--- src/rtl/msg_arb_pkg.sv ---
// msg_stream_arbiter shared types: FSM states, beat widths,
// synthetic terminate beat, pointer wrap helper.
package msg_arb_pkg;

  localparam int BEAT_W  = 64;
  localparam int EMPTY_W = 3;
  localparam int WD_W    = 16;

  typedef enum logic [1:0] {
    IDLE,
    BUSY,
    TERM,
    FLUSH
  } arb_state_e;

  localparam logic [BEAT_W-1:0]  TERM_DATA  = '0;
  localparam logic [EMPTY_W-1:0] TERM_EMPTY = '0;
  localparam logic               TERM_SOP   = 1'b0;
  localparam logic               TERM_EOP   = 1'b1;
  localparam logic               TERM_ERR   = 1'b1;

  function automatic int unsigned wrap_inc(
    input int unsigned cur,
    input int unsigned n
  );
    return (cur + 1 >= n) ? 0 : cur + 1;
  endfunction

endpackage

--- src/rtl/msg_stream_arbiter_rr_pick.sv ---
// Rotate-priority encoder: first set request at or after ptr,
// wrapping modulo N.
module rr_pick #(
  parameter int N = 4,
  parameter int W = 2
) (
  input  logic [N-1:0] req_i,
  input  logic [W-1:0] ptr_i,
  output logic         found_o,
  output logic [W-1:0] idx_o
);

  logic [W-1:0] cand;

  // scan from farthest to nearest so the nearest hit wins
  always_comb begin
    found_o = 1'b0;
    idx_o   = '0;
    cand    = '0;
    for (int k = N - 1; k >= 0; k--) begin
      cand = W'((int'(ptr_i) + k) % N);
      if (req_i[cand]) begin
        found_o = 1'b1;
        idx_o   = cand;
      end
    end
  end

endmodule

--- src/rtl/msg_stream_arbiter.sv ---
// Packet-granular round-robin arbiter in front of message_extractor.
// Optional stall watchdog: define MSG_ARB_TIMEOUT_EN.
module msg_stream_arbiter
  import msg_arb_pkg::*;
#(
  parameter  int NUM_SRC     = 4,
  parameter  int TIMEOUT_CYC = 1024,
  localparam int CH_W        = $clog2(NUM_SRC)
) (
  input  logic                       clk,
  input  logic                       reset,
  input  logic [NUM_SRC*BEAT_W-1:0]  src_data,
  input  logic [NUM_SRC-1:0]         src_valid,
  input  logic [NUM_SRC-1:0]         src_startofpacket,
  input  logic [NUM_SRC-1:0]         src_endofpacket,
  input  logic [NUM_SRC-1:0]         src_error,
  input  logic [NUM_SRC*EMPTY_W-1:0] src_empty,
  output logic [NUM_SRC-1:0]         src_ready,
  output logic [BEAT_W-1:0]          out_data,
  output logic                       out_valid,
  output logic                       out_startofpacket,
  output logic                       out_endofpacket,
  output logic                       out_error,
  output logic [EMPTY_W-1:0]         out_empty,
  output logic [CH_W-1:0]            out_channel,
  input  logic                       out_ready,
  output logic                       busy,
  output logic                       orphan_drop,
  output logic                       timeout
);

  arb_state_e state_q, state_d;
  logic [CH_W-1:0] ptr_q, ptr_d;
  logic [CH_W-1:0] grant_q, grant_d;
  logic [CH_W-1:0] grant_nxt;

  logic [NUM_SRC-1:0] sop_req;
  logic [NUM_SRC-1:0] orphan;
  logic               pick_found;
  logic [CH_W-1:0]    pick_idx;

  logic [BEAT_W-1:0]  data_a  [NUM_SRC];
  logic [EMPTY_W-1:0] empty_a [NUM_SRC];

  logic               g_valid;
  logic               g_sop;
  logic               g_eop;
  logic               g_err;
  logic [BEAT_W-1:0]  g_data;
  logic [EMPTY_W-1:0] g_empty;

  logic wd_fire;

  for (genvar i = 0; i < NUM_SRC; i++) begin : g_unpack
    assign data_a[i]  = src_data[i*BEAT_W +: BEAT_W];
    assign empty_a[i] = src_empty[i*EMPTY_W +: EMPTY_W];
  end

  assign sop_req   = src_valid & src_startofpacket;
  assign orphan    = src_valid & ~src_startofpacket;
  assign grant_nxt = CH_W'(wrap_inc(32'(grant_q), NUM_SRC));

  assign g_valid = src_valid[grant_q];
  assign g_sop   = src_startofpacket[grant_q];
  assign g_eop   = src_endofpacket[grant_q];
  assign g_err   = src_error[grant_q];
  assign g_data  = data_a[grant_q];
  assign g_empty = empty_a[grant_q];

  rr_pick #(
    .N (NUM_SRC),
    .W (CH_W)
  ) u_pick (
    .req_i   (sop_req),
    .ptr_i   (ptr_q),
    .found_o (pick_found),
    .idx_o   (pick_idx)
  );

`ifdef MSG_ARB_TIMEOUT_EN
  logic [WD_W-1:0] wd_q, wd_d;

  // count granted-source idle cycles; backpressure alone does not count
  always_comb begin
    wd_d    = '0;
    wd_fire = 1'b0;
    if (state_q == BUSY && !g_valid) begin
      if (wd_q == WD_W'(TIMEOUT_CYC - 1)) begin
        wd_fire = 1'b1;
      end else begin
        wd_d = wd_q + 1'b1;
      end
    end
  end

  // watchdog counter register
  always_ff @(posedge clk) begin
    if (reset) begin
      wd_q <= '0;
    end else begin
      wd_q <= wd_d;
    end
  end
`else
  assign wd_fire = 1'b0;
`endif

  // next state, grant/pointer update and all handshake outputs
  always_comb begin
    state_d           = state_q;
    ptr_d             = ptr_q;
    grant_d           = grant_q;
    src_ready         = '0;
    out_valid         = 1'b0;
    out_startofpacket = 1'b0;
    out_endofpacket   = 1'b0;
    out_error         = 1'b0;
    out_data          = '0;
    out_empty         = '0;
    out_channel       = '0;
    busy              = 1'b0;
    orphan_drop       = 1'b0;
    timeout           = 1'b0;
    if (!reset) begin
      busy = (state_q != IDLE);
      unique case (state_q)
        IDLE: begin
          src_ready   = orphan;
          orphan_drop = |orphan;
          if (pick_found) begin
            grant_d = pick_idx;
            state_d = BUSY;
          end
        end
        BUSY: begin
          out_valid          = g_valid;
          out_startofpacket  = g_sop;
          out_endofpacket    = g_eop;
          out_error          = g_err;
          out_data           = g_data;
          out_empty          = g_empty;
          out_channel        = grant_q;
          src_ready[grant_q] = out_ready;
          if (g_valid && out_ready && g_eop) begin
            ptr_d   = grant_nxt;
            state_d = IDLE;
          end else if (wd_fire) begin
            timeout = 1'b1;
            state_d = TERM;
          end
        end
        TERM: begin
          out_valid         = 1'b1;
          out_startofpacket = TERM_SOP;
          out_endofpacket   = TERM_EOP;
          out_error         = TERM_ERR;
          out_data          = TERM_DATA;
          out_empty         = TERM_EMPTY;
          out_channel       = grant_q;
          if (out_ready) begin
            state_d = FLUSH;
          end
        end
        FLUSH: begin
          src_ready[grant_q] = 1'b1;
          if (g_valid && g_eop) begin
            ptr_d   = grant_nxt;
            state_d = IDLE;
          end
        end
        default: begin
          state_d = IDLE;
        end
      endcase
    end
  end

  // control state registers
  always_ff @(posedge clk) begin
    if (reset) begin
      state_q <= IDLE;
      ptr_q   <= '0;
      grant_q <= '0;
    end else begin
      state_q <= state_d;
      ptr_q   <= ptr_d;
      grant_q <= grant_d;
    end
  end

endmodule

--- config.mk ---
export PLATFORM = asap7
export DESIGN_NAME = msg_stream_arbiter
export DESIGN_NICKNAME = d
export VERILOG_FILES = /design/src/rtl/msg_arb_pkg.sv /design/src/rtl/msg_stream_arbiter_rr_pick.sv /design/src/rtl/msg_stream_arbiter.sv
export SDC_FILE = /design/constraint.sdc
export NUM_CORES = 1
export LEC_CHECK = 0
export BUFFER_PORTS_ARGS = -buffer_cell BUFx4_ASAP7_75t_R
export CAP_MARGIN = 20
export CORE_UTILIZATION = 45
export CORNER = BC
export CTS_CLUSTER_DIAMETER = 40
export DETAILED_ROUTE_END_ITERATION = 12
export GPL_ROUTABILITY_DRIVEN = 0
export PLACE_DENSITY = 0.94
export SYNTH_ARGS = -nofsm -noshare
export SYNTH_HDL_FRONTEND = slang
export SYNTH_SLANG_ARGS = --single-unit
--- constraint.sdc ---
# times in ps, capacitances in fF
create_clock -name clk -period 390 [get_ports clk]
set_input_delay 39 -clock clk [delete_from_list [all_inputs] [get_ports clk]]
set_output_delay 39 -clock clk [all_outputs]
set_load 3 [all_outputs]
==> results by group, run 1 <==
Critical path
  • CP Class: reg -> out
  • Crit path arrival time: 304 ps
  • Worst path cell trace: BUFx6f > AND2x2 > AO21x1 > OR2x2 > OA211x2 > BUFx4
  • Largest stage delay on the critical path: 46 ps
  • Crit path buf inv count: 2
  • Crit path max-delay cell type: DFFHQNx2
  • Worst Setup Start Kind: flop
  • R2R Path End: state_q[0]$_SDFFE_PP0P_
  • Setup crit end kind: output pin
  • CP delay by family, top: simple AND/OR/NAND/NOR gates
  • Worst Path Required: 351 ps
  • Reg2reg setup slack: 126 ps
  • Reg2Reg Depth: 5
  • Critical R2R Launch: grant_q[1]$_SDFFE_PP0P_
  • CP Max Fanout: 145

CTS
  • TritonCTS clock tree: built
  • H-tree depth: 1
  • Clk root buf: BUFx4
  • Hold_buf cts: 0
  • Clock tree buffer depth: 2
  • Resized Gates After CTS: 0
  • Clock sinks: 6
  • Insertion delay of the later-clocked pin in the worst-skew pair: 34 ps
  • CTS Buf Count: 3
  • Postcts setup bufs: 0
  • Clock Pin Slew Worst Setup and Hold Paths: 9 ps

Power
  • Gate power share: 0.880
  • Int Pwr: 0.305 mW
  • Worst vdd ir: 2580 uV
  • Flop pwr share: 0.061
  • Sw frac: 0.343
  • Power Density: 5170 nW/um^2
  • Part of the power in the clock network: 0.059
  • P_sw: 0.159 mW
  • Leak: 69.8 nW

Die
  • Die area: 167 sq um
  • Cell Rows: 40
  • Num ports: 367
  • Starting Density: 0.457
  • Die Y: 12.9 um
  • Core area: 118 sq um
  • Die width: 12.9 um

Yosys
  • Synth cell types: 31
  • Most frequent cell after synthesis: AND2x2
  • Mapped cell area: 53.8 sq um
  • Synth Register Bits: 6
  • Post-synth top flop: DFFHQNx1
  • Synth cell count leaders: AND2x2, AO21x1, OA211x2
  • Top cell type's share of synthesized area: 0.234
  • Synthesized net count: 854
  • Post-synthesis sequential area ratio: 0.0325
  • Largest area contributor in the netlist: AND2x2
  • Ys async rst share: 0
  • Yosys warns: 1
  • Post-Syn Instances: 567
  • Ranking of synthesized cells by area: AND2x2, AO21x1, OA211x2
  • Syn Area/Cell: 0.0949 sq um

STA
  • Setup TNS: 0 ps
  • Final Max Slew Viols: 0
  • RSZ-0062 raised after global routing: false
  • Setup Viol. Count Final: 0
  • Slew margin rel.: 0.360
  • Tmin final: 343 ps
  • Fin crit share: 0.878
  • Worst Tran Pin Value: 205 ps
  • Clk_skew: 1.28 ps
  • Max Fclk: 2.92 GHz
  • Hold Vio Cnt, Final: 0

Min path
  • Hold path depth: 2
  • Worst hold path endpoint: ptr_q[0]$_SDFFE_PP0P_
  • Tightest Hold Check Type: in -> reg
  • HP Start: reset

Finish
  • Layout cell share with drive strength beyond 1: 0.772
  • Design area: 89.8 sq um
  • Nets: 1167
  • Antenna Diode Count: 0
  • P&R area growth vs syn: 66.9%

Job
  • Max_cap viols: 0

Status
  • Status: completed

Detailed routing
  • Drt first-iter violations: 205
  • Routed M2 length: 619 um
  • Vias per cell: 7.13
  • DRC: 0
  • WL M3: 1010 um
  • WL final: 2320 um
  • Routed len/inst: 2.42 um
  • M4 WL: 423 um
  • TritonRoute pass-1 iters: 3
  • DRT antenna net count: 0
  • Vias: 6833

Placed design
  • Hpwl dp: 1940 um
  • Placed inst area: 89.5 sq um
  • IO buf count: 365

GRT
  • First-pass GRT wire length: 3400 um
  • Maximum number of pins on one net before global-route repair: 146
  • Total track usage: 0.159
  • Vias in the first global route: 6485
  • Congestion Overflow GR: 0
-- worst register-to-register path: cells and delay by family (launching register included) --
kind / cells / stage delay (ps)
AO/OA/AOI/OAI: 2 / 41
buffers and inverters: 1 / 41
AND/OR/NAND/NOR: 2 / 133
flip-flops: 1 / 45
-- how the worst max path moves through the flow --
stage | start | end | slack (ps) | cells after the start
floorplan | reset | out_data[43] | 185 | 6
global placement | reset | out_data[55] | 125 | 6
detailed placement | reset | out_data[61] | 118 | 6
CTS | grant_q[1]$_SDFFE_PP0P_ | out_data[34] | 87 | 6
global route | grant_q[1]$_SDFFE_PP0P_ | out_data[23] | 80 | 6
finish | grant_q[1]$_SDFFE_PP0P_ | out_empty[0] | 47 | 6
-- sequential cells by signal (all words and copies together) (netlist names) --
signal / count
grant_q: 2
ptr_q: 2
state_q: 2
-- per-layer routing --
layer,GRT usage,vias to the layer above,share of wire
M1,-,2610,-
M2,0.309,3292,0.27
M3,0.309,680,0.44
M4,0.0806,249,0.18
M5,0.0870,2,0.11
M6,0,0,0
M7,0,-,0
-- power by group through the flow --
stage	logic (mW)	registers, mW	clock network (mW)
after floorplan	0.255	0.0280	0
after global placement	0.401	0.0288	0
after detailed placement	0.406	0.0288	0
after CTS	0.407	0.0283	0.0271
after global routing	0.421	0.0284	0.0282
final	0.409	0.0283	0.0274
-- layout by cell type (no fill, tap or decap), drive strengths merged --
cell type / instances
AO22: 1
OA22: 1
AND2: 146
AO21: 143
XOR2: 1
AOI211: 7
AOI221: 1
NAND2: 6
AOI22: 2
OA211: 71
AND4: 4
DFFHQN: 6
XNOR2: 1
AO32: 2
OR2: 68
AND3: 9
OA33: 3
BUF: 374
NOR2: 4
OA21: 4
AO211: 4
OR4: 1
OR5: 1
INV: 14
OAI22: 1
AOI21: 2
TIELO: 1
-- cell families after synthesis --
group / after synthesis / synth area share
xor+xnor: 2 / 0.00596
simple gates: 239 / 0.392
compound gates: 242 / 0.468
other cells: 1 / 0.000813
flops: 6 / 0.0325
buf+inv: 77 / 0.100
-- per-stage QoR --
stage                     setup slack (ps)  utilization  total power [mW]  std cells  hold WS [ps]
after global routing                  79.6        0.763             0.478        958          22.9
after detailed placement               118        0.760             0.435        955          46.6
after CTS                             87.4        0.763             0.462        958          22.9
after floorplan                        185            -             0.283        567          44.5
final                                 47.4        0.763             0.464        958          22.8
after global placement                 125        0.760             0.430        955          46.3
-- area by class of cell --
| cell class | count | area [sq um] |
|---|---|---|
| multi-input cells | 483 | 46.6 |
| flip-flops and latches | 6 | 1.78 |
| clock buffers | 3 | 0.306 |
| inverters | 14 | 0.671 |
| fillers | 629 | 28.0 |
| tie cells | 1 | 0.0437 |
| repair buffers | 371 | 38.1 |
| well taps | 80 | 2.33 |
No activity file was read; power rests on OpenSTA's default activity.
==> run 2, diff against run 1 <==
--- a/config.mk
+++ b/config.mk
@@ -7,12 +7,14 @@
 export LEC_CHECK = 0
 export BUFFER_PORTS_ARGS = -buffer_cell BUFx4_ASAP7_75t_R
 export CAP_MARGIN = 20
-export CORE_UTILIZATION = 45
+export CORE_UTILIZATION = 44
 export CORNER = BC
 export CTS_CLUSTER_DIAMETER = 40
 export DETAILED_ROUTE_END_ITERATION = 12
 export GPL_ROUTABILITY_DRIVEN = 0
-export PLACE_DENSITY = 0.94
+export PLACE_DENSITY = 0.93
 export SYNTH_ARGS = -nofsm -noshare
 export SYNTH_HDL_FRONTEND = slang
+export SYNTH_HIERARCHICAL = 1
+export SYNTH_MINIMUM_KEEP_SIZE = 0
 export SYNTH_SLANG_ARGS = --single-unit
==> constraint.sdc (replaced) <==
# times in ps, capacitances in fF
create_clock -name clk -period 390 [get_ports clk]
set_input_delay 39 -clock clk [delete_from_list [all_inputs] [get_ports clk]]
set_output_delay 39 -clock clk [all_outputs]
set_load 5 [all_outputs]
==> run 2 against run 1 <==
Cell count down 0.10%. Sequential power is 10% higher. Worst setup slack worse by 10 ps. Combinational power grew 12%. Total power grew 12%. Via count shrank 2.1%. Sequential cell count did not move. Area after synthesis shrank 3.5%. Worst hold slack got worse by 2.5 ps. Global-route usage decreased by 0.14 points. Critical endpoint is now out_error. Largest cell class unchanged.
==> results by group, run 2 <==
Placed design
  • Placed cells: 953 (was 955)
  • Hpwl dp: 1870 um (was 1940 um)
  • IO buf count: 365 (unchanged)
  • Placed inst area: 88.0 sq um (was 89.5 sq um)

CTS
  • Insertion delay of the later-clocked pin in the worst-skew pair: 34 ps (about the same)
  • Resized Gates After CTS: 0 (unchanged)
  • TritonCTS clock tree: built (unchanged)
  • Postcts setup bufs: 0 (unchanged)
  • CTS Buf Count: 3 (unchanged)
  • Hold_buf cts: 0 (unchanged)
  • Clk root buf: BUFx4 (unchanged)
  • Clock Pin Slew Worst Setup and Hold Paths: 9 ps (about the same)
  • Clock tree buffer depth: 2 (unchanged)
  • Clock sinks: 6 (unchanged)
  • H-tree depth: 1 (unchanged)

STA
  • Tmin final: 353 ps (was 343 ps)
  • Clk_skew: 0.931 ps (was 1.28 ps)
  • RSZ-0062 raised after global routing: false (unchanged)
  • Final Max Slew Viols: 0 (unchanged)
  • Fin crit share: 0.905 (was 0.878)
  • Hold Vio Cnt, Final: 0 (unchanged)
  • Setup Viol. Count Final: 0 (unchanged)
  • Setup TNS: 0 ps (unchanged)
  • Max Fclk: 2.83 GHz (was 2.92 GHz)
  • Worst Tran Pin Value: 238 ps (was 205 ps)
  • Slew margin rel.: 0.255 (was 0.360)

Finish
  • Antenna Diode Count: 0 (unchanged)
  • Design area: 88.3 sq um (was 89.8 sq um)
  • P&R area growth vs syn: 70.1% (was 66.9%)
  • Most frequent cells in the layout: BUFx4, AND2x2, AO21x1, OA211x2, OR2x2 (unchanged)
  • Nets: 1167 (unchanged)
  • Largest regs: grant_q x2, ptr_q x2, state_q x2 (unchanged)
  • Non-Filler Instances: 957 (was 958)
  • Most common cell after layout, fill and taps aside: BUFx4 (unchanged)
  • Layout cell share with drive strength beyond 1: 0.775 (was 0.772)
  • Fin util: 0.777 (was 0.763)

Detailed routing
  • Routed len/inst: 2.33 um (was 2.42 um)
  • WL final: 2230 um (was 2320 um)
  • Vias per cell: 6.99 (was 7.13)
  • Drt first-iter violations: 198 (was 205)
  • DRC: 0 (unchanged)
  • TritonRoute pass-1 iters: 4 (was 3)
  • DRT antenna net count: 0 (unchanged)
  • Vias: 6688 (was 6833)

Yosys
  • Yosys warns: 33 (was 1)
  • Synth cell count leaders: AND2x2, AO21x1, OA211x2 (unchanged)
  • Most frequent cell after synthesis: AND2x2 (unchanged)
  • Post-synthesis sequential area ratio: 0.0337 (was 0.0325)
  • Post-synth top flop: DFFHQNx1 (unchanged)
  • Ranking of synthesized cells by area: AND2x2, AO21x1, OA211x2 (unchanged)
  • Ys async rst share: 0 (unchanged)
  • Top cell type's share of synthesized area: 0.248 (was 0.234)
  • Post-Syn Instances: 561 (was 567)
  • Mapped cell area: 51.9 sq um (was 53.8 sq um)
  • Synthesized net count: 848 (was 854)
  • Synth cell types: 29 (was 31)
  • Syn Area/Cell: 0.0926 sq um (was 0.0949 sq um)
  • Largest area contributor in the netlist: AND2x2 (unchanged)
  • Synth Register Bits: 6 (unchanged)

Power
  • P_sw: 0.192 mW (was 0.159 mW)
  • Leak: 69.5 nW (was 69.8 nW)
  • Worst vdd ir: 2770 uV (was 2580 uV)
  • Sw frac: 0.368 (was 0.343)
  • Int Pwr: 0.330 mW (was 0.305 mW)
  • Flop pwr share: 0.060 (was 0.061)
  • Part of the power in the clock network: 0.060 (was 0.059)
  • Power Density: 5910 nW/um^2 (was 5170 nW/um^2)
  • Gate power share: 0.880 (about the same)
  • Total power: 0.522 mW (was 0.464 mW)

Die
  • Die area: 166 sq um (was 167 sq um)
  • Die width: 12.9 um (about the same)
  • Die Y: 12.9 um (about the same)
  • Core area: 114 sq um (was 118 sq um)
  • Cell Rows: 39 (was 40)
  • Starting Density: 0.457 (about the same)
  • Num ports: 367 (unchanged)

Critical path
  • Setup crit end kind: output pin (unchanged)
  • Crit path arrival time: 314 ps (was 304 ps)
  • Crit path max-delay cell type: AND2x2 (was DFFHQNx2)
  • Reg2Reg Depth: 5 (unchanged)
  • CP Max Fanout: 150 (was 145)
  • Reg2reg setup slack: 106 ps (was 126 ps)
  • R2R Path End: state_q[0]$_SDFFE_PP0P_ (unchanged)
  • Critical R2R Launch: grant_q[1]$_SDFFE_PP0P_ (unchanged)
  • CP delay by family, top: compound AO/OA/AOI/OAI gates (was simple AND/OR/NAND/NOR gates)
  • Worst Setup Start Kind: flop (unchanged)
  • Largest stage delay on the critical path: 49 ps (was 46 ps)
  • Worst path cell trace: BUFx6f > AND2x2 > AO21x1 > AO222x2 > OA21x2 > BUFx4 (was BUFx6f > AND2x2 > AO21x1 > OR2x2 > OA211x2 > BUFx4)
  • Worst Path Required: 351 ps (about the same)
  • CP Class: reg -> out (unchanged)
  • Crit path buf inv count: 2 (unchanged)

Status
  • Status: completed (unchanged)

Min path
  • HP Start: reset (unchanged)
  • Hold path depth: 2 (unchanged)
  • Worst hold path endpoint: ptr_q[1]$_SDFFE_PP0P_ (was ptr_q[0]$_SDFFE_PP0P_)
  • Tightest Hold Check Type: in -> reg (unchanged)

Job
  • Max_cap viols: 0 (unchanged)

GRT
  • Congestion Overflow GR: 0 (unchanged)
  • Maximum number of pins on one net before global-route repair: 151 (was 146)
  • First-pass GRT wire length: 3350 um (was 3400 um)
  • Total track usage: 0.158 (was 0.159)
  • Vias in the first global route: 6498 (was 6485)
-- run 2: changes by cell type after synthesis, sizes merged, moves of 2 or more --
cell,delta
AOI21,+3
OA211,+4
INV,+5
NAND2,+3
OR3,+2
AO211,-4
AND4,-4
OA33,-2
OAI21,+2
BUF,-6
AND3,-3
AOI22,-2
AOI211,-7
-- run 2: area by class of cell --
class,count,area (sq um)
multi-input cells,478,45.0
repair buffers,371,38.0
fillers,595,25.4
well taps,78,2.27
flip-flops and latches,6,1.78
inverters,19,0.889
clock buffers,4,0.379
tie cells,1,0.0437
-- run 2: power groups by stage --
stage | Sequential [mW] | Clock, mW | Combinational (mW)
3_3_place_gp | 0.0317 | 0 | 0.450
6_report | 0.0312 | 0.0312 | 0.459
2_1_floorplan | 0.0286 | 0 | 0.304
3_5_place_dp | 0.0317 | 0 | 0.454
4_1_cts | 0.0312 | 0.0313 | 0.455
5_1_grt | 0.0315 | 0.0325 | 0.475
-- run 2: worst max path at each step --
| stage | startpoint | to | slack (ps) | depth (start not counted) |
|---|---|---|---|---|
| after floorplan | grant_q[1]$_SDFFE_PP0P_ | out_data[30] | 180 | 7 |
| final | grant_q[1]$_SDFFE_PP0P_ | out_error | 37 | 6 |
| after global placement | reset | out_data[55] | 112 | 6 |
| after detailed placement | reset | out_data[19] | 111 | 6 |
| after CTS | grant_q[1]$_SDFFE_PP0P_ | out_data[14] | 90 | 6 |
| after global routing | grant_q[1]$_SDFFE_PP0P_ | out_error | 29 | 6 |
-- run 2: worst register-to-register path: cells and delay by family (launching register included) --
kind	cells	stage delay (ps)
compound gates	3	173
buf+inv	1	30
simple gates	1	32
flops	1	47
-- run 2: logic make-up (layout without fill, tap and decap cells) --
kind of cell | count (synthesis) | count (layout) | synth area share
other cells | 1 | 1 | 0.000842
buf+inv | 76 | 394 | 0.0999
flops | 6 | 6 | 0.0337
xor+xnor | 2 | 2 | 0.00617
compound gates | 237 | 237 | 0.456
simple gates | 239 | 239 | 0.403
-- run 2: stage by stage --
step	hold WS (ps)	setup slack [ps]
after global placement	36.9	112
after CTS	19.5	90.2
after floorplan	35.1	180
after detailed placement	37.5	111
final	20.3	37.2
after global routing	20.4	29.5
-- run 2: metal layers --
| layer | up-vias | global-route usage | wire, um |
|---|---|---|---|
| M1 | 2581 | - | - |
| M2 | 3172 | 0.304 | 611 |
| M3 | 706 | 0.291 | 944 |
| M4 | 229 | 0.0926 | 405 |
| M5 | 0 | 0.0951 | 269 |
| M6 | 0 | 0 | 0 |
| M7 | - | 0 | 0 |
==> run 3, diff against run 2 <==
--- a/config.mk
+++ b/config.mk
@@ -13,6 +13,7 @@
 export DETAILED_ROUTE_END_ITERATION = 12
 export GPL_ROUTABILITY_DRIVEN = 0
 export PLACE_DENSITY = 0.93
+export SETUP_SLACK_MARGIN = 40.0
 export SYNTH_ARGS = -nofsm -noshare
 export SYNTH_HDL_FRONTEND = slang
 export SYNTH_HIERARCHICAL = 1
==> run 3 against run 2 <==
Sequential cell count did not move. Wire length did not move. Clock-buffer cell count did not move. Die area did not move. Global-route usage did not move. Worst setup slack improved by 14 ps.
==> results by group, run 3 (synthesized netlist as in run 2, its figures left out) <==
Critical path
  • Crit path max-delay cell type: DFFHQNx2 (was AND2x2)
  • Worst Setup Start Kind: flop (unchanged)
  • CP startpoint: grant_q[1]$_SDFFE_PP0P_ (unchanged)
  • Worst Path Required: 351 ps (about the same)
  • Largest stage delay on the critical path: 47 ps (was 49 ps)
  • Crit path arrival time: 300 ps (was 314 ps)
  • CP Class: reg -> out (unchanged)
  • Setup crit end kind: output pin (unchanged)
  • Critical R2R Launch: grant_q[1]$_SDFFE_PP0P_ (unchanged)
  • Worst path cell trace: BUFx6f > AND2x2 > AO21x1 > OR2x2 > OA211x2 > BUFx4 (was BUFx6f > AND2x2 > AO21x1 > AO222x2 > OA21x2 > BUFx4)
  • CP Max Fanout: 150 (unchanged)

CTS
  • Clk root buf: BUFx4 (unchanged)
  • TritonCTS clock tree: built (unchanged)
  • H-tree depth: 1 (unchanged)
  • Clock tree buffer depth: 2 (unchanged)
  • Clock Pin Slew Worst Setup and Hold Paths: 9 ps (about the same)
  • Insertion delay of the later-clocked pin in the worst-skew pair: 34 ps (about the same)
  • Clock sinks: 6 (unchanged)
  • Postcts setup bufs: 0 (unchanged)
  • CTS Buf Count: 3 (unchanged)

STA
  • Fin crit share: 0.870 (was 0.905)
  • Hold Vio Cnt, Final: 0 (unchanged)
  • Final Max Slew Viols: 0 (unchanged)
  • Max Fclk: 2.95 GHz (was 2.83 GHz)
  • RSZ-0062 raised after global routing: false (unchanged)
  • Tmin final: 339 ps (was 353 ps)
  • Slew margin rel.: 0.357 (was 0.255)
  • Tightest hold margin: 19.8 ps (was 20.3 ps)
  • Clk_skew: 0.938 ps (was 0.931 ps)
  • Setup TNS: 0 ps (unchanged)
  • Setup Viol. Count Final: 0 (unchanged)
  • Worst Tran Pin Value: 206 ps (was 238 ps)

Min path
  • HP Start: reset (unchanged)
  • Tightest Hold Check Type: in -> reg (unchanged)

Die
  • Die area: 166 sq um (unchanged)
  • Num ports: 367 (unchanged)
  • Core area: 114 sq um (unchanged)
  • Die Y: 12.9 um (unchanged)
  • Die width: 12.9 um (unchanged)
  • Starting Density: 0.457 (unchanged)
  • Cell Rows: 39 (unchanged)

GRT
  • Vias in the first global route: 6498 (unchanged)
  • Total track usage: 0.158 (unchanged)
  • Congestion Overflow GR: 0 (unchanged)
  • First-pass GRT wire length: 3350 um (unchanged)
  • Maximum number of pins on one net before global-route repair: 151 (unchanged)

Placed design
  • Hpwl dp: 1870 um (unchanged)
  • IO buf count: 365 (unchanged)
  • Placed inst area: 88.0 sq um (unchanged)
  • Placed cells: 953 (unchanged)

Finish
  • Most common cell after layout, fill and taps aside: BUFx4 (unchanged)
  • Antenna Diode Count: 0 (unchanged)
  • Largest regs: grant_q x2, ptr_q x2, state_q x2 (unchanged)
  • Design area: 88.5 sq um (was 88.3 sq um)
  • Non-Filler Instances: 957 (unchanged)
  • Nets: 1167 (unchanged)
  • Layout cell share with drive strength beyond 1: 0.775 (unchanged)
  • Most frequent cells in the layout: BUFx4, AND2x2, AO21x1, OA211x2, OR2x2 (unchanged)
  • P&R area growth vs syn: 70.3% (was 70.1%)

Detailed routing
  • WL final: 2230 um (unchanged)
  • Routed len/inst: 2.33 um (unchanged)
  • Vias: 6740 (was 6688)
  • DRC: 0 (unchanged)
  • TritonRoute pass-1 iters: 3 (was 4)
  • Drt first-iter violations: 209 (was 198)
  • Vias per cell: 7.04 (was 6.99)
  • DRT antenna net count: 0 (unchanged)

Power
  • Total power: 0.521 mW (was 0.522 mW)
  • Worst vdd ir: 2770 uV (about the same)
  • Leak: 69.7 nW (was 69.5 nW)
  • Power Density: 5890 nW/um^2 (was 5910 nW/um^2)

Status
  • Status: completed (unchanged)

Job
  • Max_cap viols: 0 (unchanged)
==> run 3: layer usage <==
metal	global-route usage	vias to the layer above	wire length (um)
M1	-	2581	-
M2	0.304	3240	613
M3	0.291	688	941
M4	0.0926	231	404
M5	0.0951	0	269
M6	0	0	0
M7	0	-	0
==> run 3: power breakdown <==
group / switching [mW] / internal (mW) / total, mW
Clock: 0.00979 / 0.0215 / 0.0313
Combinational: 0.178 / 0.281 / 0.459
Sequential: 0.00482 / 0.0264 / 0.0312
Total: 0.192 / 0.329 / 0.521
==> run 3: critical path: cells and delay by family, from the launching register on <==
kind | cells | cell delay, ps
compound gates | 2 | 41
flops | 1 | 47
simple gates | 2 | 61
buf+inv | 2 | 61
==> run 3: worst paths after layout <==
| path | endpoint | slack, ps | cells after the start |
|---|---|---|---|
| worst max-delay path | out_data[3] | 51 | 6 |
| worst min-delay path | ptr_q[1]$_SDFFE_PP0P_ | 20 | 2 |
| worst min register to register | ptr_q[0]$_SDFFE_PP0P_ | 38 | 1 |
| worst max register to register | state_q[0]$_SDFFE_PP0P_ | 113 | 6 |
==> run 3: repair_timing <==
action,in CTS,in global routing
resized for setup,0,2
hold buffers,0,0
endpoints found under the setup margin,0,8
==> run 3: layout make-up <==
cell class / count / area [sq um]
Clock buffer: 4 / 0.379
Fill cell: 592 / 25.3
Inverter: 19 / 0.889
Multi-Input combinational cell: 478 / 45.1
Sequential cell: 6 / 1.78
Tap cell: 78 / 2.27
Tie cell: 1 / 0.0437
Timing Repair Buffer: 371 / 38.0
==> run 3: per-stage QoR <==
step	util	worst slack (ps)
floorplan	-	180
global placement	0.773	112
detailed placement	0.773	111
CTS	0.777	90.2
global route	0.778	74.4
finish	0.778	50.9
